$ cat src/rtl/vga_timing_gen_if.sv
// rtl/vga_timing_gen_if.sv - frame-buffer pixel fetch port
interface vga_timing_gen_if #(
  parameter int ADDR_BITS  = 20,
  parameter int COLOR_BITS = 3
);
  logic [ADDR_BITS-1:0]  req_addr;
  logic                  req_valid;
  logic [COLOR_BITS-1:0] pixel;

  modport master (output req_addr, output req_valid, input pixel);
  modport slave  (input req_addr, input req_valid, output pixel);
endinterface

$ cat src/rtl/vga_timing_gen.sv
// rtl/vga_timing_gen.sv - raster counters, sync generation and delay-matched pixel output
module vga_timing_gen #(
  parameter int H_BITS     = 10,
  parameter int V_BITS     = 10,
  parameter int PORCH_BITS = 8,
  parameter int ADDR_BITS  = 20,
  parameter int COLOR_BITS = 3,
  parameter int RD_LAT     = 1,
  parameter bit HSYNC_POL  = 1'b0,
  parameter bit VSYNC_POL  = 1'b0
) (
  input  logic                  clk,
  input  logic                  srst_n,
  input  logic [H_BITS-1:0]     cfg_width,
  input  logic [V_BITS-1:0]     cfg_height,
  input  logic [PORCH_BITS-1:0] cfg_h_fp,
  input  logic [PORCH_BITS-1:0] cfg_h_sync,
  input  logic [PORCH_BITS-1:0] cfg_h_bp,
  input  logic [PORCH_BITS-1:0] cfg_v_fp,
  input  logic [PORCH_BITS-1:0] cfg_v_sync,
  input  logic [PORCH_BITS-1:0] cfg_v_bp,
  input  logic                  cfg_update,
  output logic                  cfg_pending,
  output logic                  cfg_err,
  input  logic [COLOR_BITS-1:0] clear,
  vga_timing_gen_if.master      fb,
  output logic                  hsync,
  output logic                  vsync,
  output logic                  visible,
  output logic                  frame_start,
  output logic                  frame_end,
  output logic [COLOR_BITS-1:0] rgb
);
  localparam int HW = H_BITS + 2;
  localparam int VW = V_BITS + 2;

  typedef struct packed {
    logic [H_BITS-1:0]     w;
    logic [V_BITS-1:0]     h;
    logic [PORCH_BITS-1:0] hfp;
    logic [PORCH_BITS-1:0] hs;
    logic [PORCH_BITS-1:0] hbp;
    logic [PORCH_BITS-1:0] vfp;
    logic [PORCH_BITS-1:0] vs;
    logic [PORCH_BITS-1:0] vbp;
  } cfg_t;

  cfg_t act, pend, cand, cfg_in;

  assign cfg_in = {cfg_width, cfg_height, cfg_h_fp, cfg_h_sync, cfg_h_bp,
                   cfg_v_fp, cfg_v_sync, cfg_v_bp};

  logic [HW-1:0] w_x, hs_start, hs_end, h_total;
  logic [VW-1:0] h_x, vs_start, vs_end, v_total;

  assign w_x      = HW'(act.w);
  assign hs_start = w_x + HW'(act.hfp);
  assign hs_end   = hs_start + HW'(act.hs);
  assign h_total  = hs_end + HW'(act.hbp);
  assign h_x      = VW'(act.h);
  assign vs_start = h_x + VW'(act.vfp);
  assign vs_end   = vs_start + VW'(act.vs);
  assign v_total  = vs_end + VW'(act.vbp);

  logic [HW-1:0]        h_cnt;
  logic [VW-1:0]        v_cnt;
  logic [ADDR_BITS-1:0] addr_cnt;
  logic                 h_last, v_last, frame_wrap;
  logic                 vis0, hs0, vs0, fs0, fe0;

  assign h_last     = (h_cnt == h_total - HW'(1));
  assign v_last     = (v_cnt == v_total - VW'(1));
  assign frame_wrap = h_last && v_last;
  assign vis0       = (h_cnt < w_x) && (v_cnt < h_x);
  assign hs0        = (h_cnt >= hs_start) && (h_cnt < hs_end);
  assign vs0        = (v_cnt >= vs_start) && (v_cnt < vs_end);
  assign fs0        = (h_cnt == '0) && (v_cnt == '0);
  assign fe0        = (h_cnt == w_x) && (v_cnt == h_x - VW'(1));

  assign fb.req_valid = srst_n & vis0;
  assign fb.req_addr  = srst_n ? addr_cnt : '0;

  // A capture on the wrap cycle itself bypasses the pending set.
  logic apply, cand_ok;
  assign cand    = cfg_update ? cfg_in : pend;
  assign apply   = frame_wrap && (cfg_update || cfg_pending);
  assign cand_ok = (cand.w != '0) && (cand.h != '0) && (cand.hs != '0) && (cand.vs != '0);

  always_ff @(posedge clk) begin
    if (!srst_n) begin
      h_cnt       <= '0;
      v_cnt       <= '0;
      addr_cnt    <= '0;
      act         <= cfg_in;
      cfg_pending <= 1'b0;
      cfg_err     <= 1'b0;
    end else begin
      cfg_err <= 1'b0;
      h_cnt   <= h_last ? '0 : h_cnt + HW'(1);
      if (h_last)
        v_cnt <= v_last ? '0 : v_cnt + VW'(1);
      if (frame_wrap)
        addr_cnt <= '0;
      else if (vis0)
        addr_cnt <= addr_cnt + ADDR_BITS'(1);
      if (frame_wrap) begin
        cfg_pending <= 1'b0;
        if (apply) begin
          if (cand_ok)
            act <= cand;
          else
            cfg_err <= 1'b1;
        end
      end else if (cfg_update) begin
        pend        <= cfg_in;
        cfg_pending <= 1'b1;
      end
    end
  end

  // Flags ride alongside the read so they meet the returned pixel.
  logic [4:0] s0, sd;
  assign s0 = {vis0, hs0, vs0, fs0, fe0};

  generate
    if (RD_LAT == 0) begin : g_nolat
      assign sd = s0;
    end else begin : g_lat
      logic [4:0] pipe [RD_LAT];
      always_ff @(posedge clk) begin
        if (!srst_n) begin
          for (int i = 0; i < RD_LAT; i++) pipe[i] <= '0;
        end else begin
          pipe[0] <= s0;
          for (int i = 1; i < RD_LAT; i++) pipe[i] <= pipe[i-1];
        end
      end
      assign sd = pipe[RD_LAT-1];
    end
  endgenerate

  always_ff @(posedge clk) begin
    if (!srst_n) begin
      rgb         <= clear;
      hsync       <= ~HSYNC_POL;
      vsync       <= ~VSYNC_POL;
      visible     <= 1'b0;
      frame_start <= 1'b0;
      frame_end   <= 1'b0;
    end else begin
      rgb         <= sd[4] ? fb.pixel : '0;
      visible     <= sd[4];
      hsync       <= sd[3] ? HSYNC_POL : ~HSYNC_POL;
      vsync       <= sd[2] ? VSYNC_POL : ~VSYNC_POL;
      frame_start <= sd[1];
      frame_end   <= sd[0];
    end
  end
endmodule

$ cat src/flat_wrapper.sv
// flat-port wrapper written by rule: the top's interface ports become plain ports
module vga_timing_gen_flat 
#(
  parameter int H_BITS     = 10,
  parameter int V_BITS     = 10,
  parameter int PORCH_BITS = 8,
  parameter int ADDR_BITS  = 20,
  parameter int COLOR_BITS = 3,
  parameter int RD_LAT     = 1,
  parameter bit HSYNC_POL  = 1'b0,
  parameter bit VSYNC_POL  = 1'b0
)
  (clk, srst_n, cfg_width, cfg_height, cfg_h_fp, cfg_h_sync, cfg_h_bp, cfg_v_fp, cfg_v_sync, cfg_v_bp, cfg_update, cfg_pending, cfg_err, clear, hsync, vsync, visible, frame_start, frame_end, rgb, fb_req_addr, fb_req_valid, fb_pixel);
  vga_timing_gen_if #(.ADDR_BITS(ADDR_BITS), .COLOR_BITS(COLOR_BITS)) fb_i ();
  input  logic clk;
  input  logic srst_n;
  input  logic [H_BITS-1:0] cfg_width;
  input  logic [V_BITS-1:0] cfg_height;
  input  logic [PORCH_BITS-1:0] cfg_h_fp;
  input  logic [PORCH_BITS-1:0] cfg_h_sync;
  input  logic [PORCH_BITS-1:0] cfg_h_bp;
  input  logic [PORCH_BITS-1:0] cfg_v_fp;
  input  logic [PORCH_BITS-1:0] cfg_v_sync;
  input  logic [PORCH_BITS-1:0] cfg_v_bp;
  input  logic cfg_update;
  output logic cfg_pending;
  output logic cfg_err;
  input  logic [COLOR_BITS-1:0] clear;
  output logic hsync;
  output logic vsync;
  output logic visible;
  output logic frame_start;
  output logic frame_end;
  output logic [COLOR_BITS-1:0] rgb;
  output wire logic [$bits(fb_i.req_addr)-1:0] fb_req_addr;
  output wire logic [$bits(fb_i.req_valid)-1:0] fb_req_valid;
  input wire logic [$bits(fb_i.pixel)-1:0] fb_pixel;
  assign fb_req_addr = fb_i.req_addr;
  assign fb_req_valid = fb_i.req_valid;
  assign fb_i.pixel = fb_pixel;
  vga_timing_gen #(.H_BITS(H_BITS), .V_BITS(V_BITS), .PORCH_BITS(PORCH_BITS), .ADDR_BITS(ADDR_BITS), .COLOR_BITS(COLOR_BITS), .RD_LAT(RD_LAT), .HSYNC_POL(HSYNC_POL), .VSYNC_POL(VSYNC_POL)) u_core (.clk(clk), .srst_n(srst_n), .cfg_width(cfg_width), .cfg_height(cfg_height), .cfg_h_fp(cfg_h_fp), .cfg_h_sync(cfg_h_sync), .cfg_h_bp(cfg_h_bp), .cfg_v_fp(cfg_v_fp), .cfg_v_sync(cfg_v_sync), .cfg_v_bp(cfg_v_bp), .cfg_update(cfg_update), .cfg_pending(cfg_pending), .cfg_err(cfg_err), .clear(clear), .fb(fb_i), .hsync(hsync), .vsync(vsync), .visible(visible), .frame_start(frame_start), .frame_end(frame_end), .rgb(rgb));
endmodule
$ cat config.mk
export PLATFORM = ihp-sg13g2
export DESIGN_NAME = vga_timing_gen_flat
export DESIGN_NICKNAME = d
export VERILOG_FILES = /design/src/rtl/vga_timing_gen_if.sv /design/src/rtl/vga_timing_gen.sv /design/src/flat_wrapper.sv
export SDC_FILE = /design/constraint.sdc
export NUM_CORES = 1
export LEC_CHECK = 0
export BUFFER_PORTS_ARGS = -buffer_cell sg13g2_buf_2
export CAP_MARGIN = 20
export CELL_PAD_IN_SITES_DETAIL_PLACEMENT = 0
export CELL_PAD_IN_SITES_GLOBAL_PLACEMENT = 1
export CORE_MARGIN = 22
export CORE_UTILIZATION = 25
export DETAILED_ROUTE_END_ITERATION = 7
export GPL_ROUTABILITY_DRIVEN = 0
export GPL_TIMING_DRIVEN = 0
export PLACE_DENSITY_LB_ADDON = 0.1
export SYNTH_ARGS = -nofsm -noshare
export SYNTH_HDL_FRONTEND = slang
export SYNTH_SLANG_ARGS = --single-unit
$ cat constraint.sdc
create_clock -name clk -period 4.2 [get_ports clk]
set_input_delay 0.84 -clock clk [delete_from_list [all_inputs] [get_ports clk]]
set_output_delay 0.84 -clock clk [all_outputs]
set_load 0.01 [all_outputs]
# Word-level counts from Yosys, hierarchy flattened
# Memory sizes are Yosys's and may differ from the RTL's.
# Index checks and enable logic that the tools add are counted.
# word_totals
regBits	190
ram_bits	5
input_bits	77
out_inout_bits	31
word_cells	95
n_memories	1
# op_classes
add_sub_neg	12
magnitude_cmp	6
eq_ne	7
mux	16
bitwise_logic	3
reduce_logical	23
# memory_table
name	depth	word_bits	read_ports	rd_ports_with_merged_regs	write_ports	line	text
u_core.g_lat.pipe	1	5	1	0	1	vga_timing_gen.sv:129	logic [4:0] pipe [RD_LAT];
# ops
op	n
$mux W68	5
$add A12 B8 Y12	4
$eq A12 B12 Y1	3
$add A12 B1 Y12 const B	2
$ge A12 B12 Y1	2
$logic_not A12 Y1	2
$lt A12 B10 Y1	2
$lt A12 B12 Y1	2
$sub A12 B1 Y12 const B	2
$add A10 B8 Y11	2
$add A20 B1 Y20 const B	1
$mux W20	1
$reduce_bool A10 Y1	2
$reduce_bool A8 Y1	2
$eq A12 B10 Y1	1
$mux W12	1
$sub A10 B1 Y11 const B	1
$logic_and A1 B1 Y1	10
$mux W1	6
$mux W3	2
$ne A2 B1 Y1 const B	3
$reduce_and A3 Y1	2
$mux W5	1
$reduce_or A5 Y1	1
5 further kinds	7

# Logic depth before layout (Yosys ltp)
# logic_depth
ltp_word	10
depth_mapped	30

# Worst setup path after synthesis
# Ideal clock, no wire load.
# synth_path
path_type	flip-flop to flip-flop
start	register u_core.act[59] (netlist bit)
end	register u_core.pend[10] (netlist bit)
setup_time_ns	0.122
arrival_ns	3.371
slack_ns	0.707
stages_incl_launch_ff	31
path_buffers	13
synth_period_minus_slack_ns	3.493
path_cell_list	dfrbpq_1 > buf_8 > buf_16 > nand3_1 > nand4_1 > buf_2 > o21ai_1 > nand3_1 > buf_4 > a221oi_1 > buf_4 > or2_1 > buf_4 > a221oi_1 > buf_2 > xnor2_1 > buf_8 > xor2_1 > mux2_1 > a221oi_1 > buf_2 > nor3_2 > or4_1 > o21ai_1 > buf_4 > nand4_1 > nand3_1 > buf_8 > buf_16 > buf_16 > mux2_1
# synth_between
elab_chain_len	8
# synth_rtl
element	line	text
from (decl)	vga_timing_gen.sv:48	cfg_t act, pend, cand, cfg_in;
from (signal assigned)	vga_timing_gen.sv:94	act <= cfg_in;
from (signal assigned)	vga_timing_gen.sv:110	act <= cand;
$add A10 B8 Y11	vga_timing_gen.sv:57	assign hs_start = w_x + HW'(act.hfp);
$add A12 B8 Y12	vga_timing_gen.sv:58	assign hs_end = hs_start + HW'(act.hs);
$add A12 B8 Y12	vga_timing_gen.sv:59	assign h_total = hs_end + HW'(act.hbp);
$sub A12 B1 Y12	vga_timing_gen.sv:71	assign h_last = (h_cnt == h_total - HW'(1));
$eq A12 B12 Y1	vga_timing_gen.sv:71	
$logic_and A1 B1 Y1	vga_timing_gen.sv:73	assign frame_wrap = h_last && v_last;
$not A1 Y1 (no line)	-	
$reduce_and A2 Y1 (no line)	-	
to (signal assigned)	vga_timing_gen.sv:115	pend <= cfg_in;
to (decl)	vga_timing_gen.sv:48	
# No other way between the ends.
# A chain may end at the register's enable or synchronous reset.

# Final worst setup path
# layout_path
start	register u_core.act[59] (netlist bit)
end	register u_core.act[56] (netlist bit)
# layout_between
elab_chain_len	9
elab_cells_between_ends	10
classes_between	add/sub (4); eq/ne (3); reduce/logical (3)
# layout_rtl
element	line	text
$add A10 B8 Y11 *	vga_timing_gen.sv:57	
$add A12 B8 Y12 *	vga_timing_gen.sv:58	
$add A12 B8 Y12 *	vga_timing_gen.sv:59	
$sub A12 B1 Y12 *	vga_timing_gen.sv:71	
$eq A12 B12 Y1 *	vga_timing_gen.sv:71	
$logic_and A1 B1 Y1 *	vga_timing_gen.sv:73	
$logic_and A1 B1 Y1	vga_timing_gen.sv:86	assign apply = frame_wrap && (cfg_update || cfg_pending);
$ne A2 B1 Y1 (no line)	-	
$reduce_and A3 Y1 (no line) *	-	
# Mark *: on every way between the ends. The rest lies on a longest branch, timed or not.

==> flow_metrics.py <==
metrics = {
    "power": {
        "ir_drop_mv": 4.68,
        "p_leak_nw": 5090,
        "p_per_area_nw_per_um2": 208,
    },
    "global_routing": {
        "antenna_found_initial": 0,
        "grt.metal2_usage": 0.165,
        "grt_pass1_vias": 16400,
        "grt_max_degree": 17,
        "grtUsagemetal3": 0.139,
        "gr-max-usage-layer": "Metal2",
        "grt_overflow": 0,
        "grt.total_usage": 0.0757,
        "use_metal4": 0.000199,
        "grt_pass1_wl_mm": 125,
    },
    "run_status": {
        "status": "finished, violations left",
        "violations": "max-fanout violations",
    },
    "floorplanning": {
        "die-width_um": 385,
        "rows": 89,
        "fp.dieH_um": 385,
        "n_tap_cell": 0,
        "initial_core_util": 0.254,
        "ios": 108,
        "core-area_um2": 114000,
        "die_area_um2": 148000,
    },
    "timing": {
        "hold_viol": 0,
        "maxSlewHeadroom": 0.829,
        "hold_ws_ps": 245,
        "fmax_mhz": 241,
        "rsz0062_at_grt": "true",
        "timing.final.ws_setup_ps": 53.5,
        "slew_violations": 0,
        "finalCritPeriodShare": 0.987,
        "final-setup-viol-count": 0,
        "drv_fanout": 1,
        "min_period_ps": 4150,
        "setup-tns-final_ps": 0,
        "worst_slew_pin_slew_ps": 429,
        "finClkSkew_ps": 14.2,
    },
    "final_layout": {
        "nNetsFinal": 2671,
        "ff_latch_area_um2": 9560,
        "area_delta_synth_final_pct": 23.1,
        "drive_gt1_frac": 0.129,
        "fillers": 7831,
        "final_cells": 2595,
        "multi_input_comb_area_um2": 16400,
        "diodes": 0,
    },
    "clock_network": {
        "cts_buffers": 49,
        "clock_latency_ps": 320,
        "cts_tree": "built",
        "ctsHoldBuffers": 0,
        "clockBufferDepth": 3,
        "htree_num_levels": 5,
        "clkTransAtPathRegs_ps": 20,
        "root_buffer": "buf_16",
        "clock_sinks": 195,
    },
    "routing": {
        "vias": 15600,
        "drc": 0,
        "drtIter0Drc": 676,
        "wire_per_inst_um": 33.1,
        "drt-total-wl_mm": 86.0,
        "ant_nets": 0,
        "routed_via_density": 6.01,
        "drtPass1Iterations": 4,
    },
    "synth": {
        "seq_area_frac_synth": 0.329,
        "syn_avg_cell_area_um2": 14.1,
        "ys_warn_count": 1,
        "netlist_area_um2": 29000,
        "synth_cells": 2058,
        "synth_cell_types": 35,
        "synth_area_leaders": "dfrbpq_1 33%, nand3_1 6.5%, xnor2_1 5.7%",
        "ys_seq_elements": 195,
        "yosys.cell_count.top_type": "nand3_1",
        "synthTopCellsByCount": "208 x nand3_1, 195 x dfrbpq_1, 159 x buf_1",
        "synth_top_area_share": 0.329,
        "ys.flop_type": "dfrbpq_1",
        "yosysTopAreaCell": "dfrbpq_1",
    },
    "hold_path": {
        "min_path_type": "register to register",
    },
    "place": {
        "post-place-ws_ps": -997,
        "dpl.hpwl_mm": 70.2,
        "dpl.cell_count": 2472,
        "port_buffers": 105,
    },
    "worst_setup_path": {
        "crit_path_max_fanout": 8,
        "cpLargestDelayFamily": "buffers and inverters",
        "critPathKind": "register to register",
        "max_stage_delay_ps": 220,
        "critPathLaunchType": "register",
        "cp_data_required_time_ps": 4370,
        "critical_path_buf_inv_count": 16,
        "cp.arrival_ps": 4320,
        "endpoint_kind": "register",
        "slowest_stage": "and4_2",
    },
    "run": {
        "drv_cap": 0,
    },
}
logic make-up (layout without fill, tap and decap cells):
kind of cell,Yosys count,in the layout,synth area share
AOI/OAI and AO/OA,341,341,0.122
other,1,195,0.000250
buffers and inverters,326,669,0.109
DFF,195,195,0.329
muxes,82,82,0.0512
xor gates and xnor gates,157,157,0.0785
and+or+nand+nor,956,956,0.310
routing by layer:
layer	wire, µm	vias to the layer above
Metal1	-	8227
Metal2	41900	7191
Metal3	43200	179
Metal4	875	2
Metal5	6	-
cell type report:
| type | count | area share |
|---|---|---|
| plain buffers | 249 | 0.0790 |
| clock buffers | 49 | 0.0622 |
| repair buffers | 299 | 0.0824 |
| inverters | 69 | 0.0105 |
| tie cells | 195 | 0.0396 |
| flip-flops and latches | 195 | 0.268 |
| clock inverters | 3 | 0.000457 |
| multi-input cells | 1536 | 0.458 |
per-stage QoR:
step	total power, mW	cell area [µm²]	util
final	7.43	35700	0.312
after global routing	7.84	35700	0.312
after CTS	7.40	35300	0.308
after detailed placement	4.81	32200	0.282
after global placement	4.74	31400	0.274
after floorplan	4.26	30400	-
final timing paths:
| kind | startpoint | end | slack, ps | depth (start not counted) |
|---|---|---|---|---|
| max | u_core.act[59] | u_core.act[56] | 50 | 33 |
| min | u_core.g_lat.pipe[0][3] | u_core.hsync | 240 | 1 |
| max reg2reg | u_core.act[59] | u_core.act[56] | 50 | 33 |
| min reg2reg | u_core.g_lat.pipe[0][3] | u_core.hsync | 240 | 1 |
repair_timing:
item / CTS / global route
pin swaps: 26 / 40
setup buffers: 40 / 40
endpoints found under the setup margin: 180 / 179
resized for setup: 103 / 45
sequential cells by signal (all words and copies together) (netlist names):
signal,flops
u_core.cfg_pending,1
u_core.addr_cnt,20
u_core.hsync,1
u_core.frame_end,1
u_core.rgb,3
u_core.frame_start,1
u_core.act,68
u_core.v_cnt,12
u_core.h_cnt,12
u_core.visible,1
u_core.cfg_err,1
u_core.g_lat.pipe,5
u_core.pend,68
u_core.vsync,1
power by group:
part | total (mW) | switching, mW | internal [mW]
Combinational | 2.25 | 1.25 | 0.998
Sequential | 2.74 | 0.0563 | 2.68
Clock | 2.44 | 0.739 | 1.69
Total | 7.43 | 2.04 | 5.38
cell usage in the layout, fill, tap and decap left out, types with 84 or more instances in the layout:
cell type,synthesis,final
o21ai_1,127,127
a21oi_1,89,87
nor2_1,136,135
nand3_1,208,208
dfrbpq_1,195,192
buf_2,44,162
xnor2_1,114,114
tiehi,1,195
and2_1,86,84
buf_1,159,288
nand2_1,93,92
Note: power is estimated with default switching activity, not from simulation.
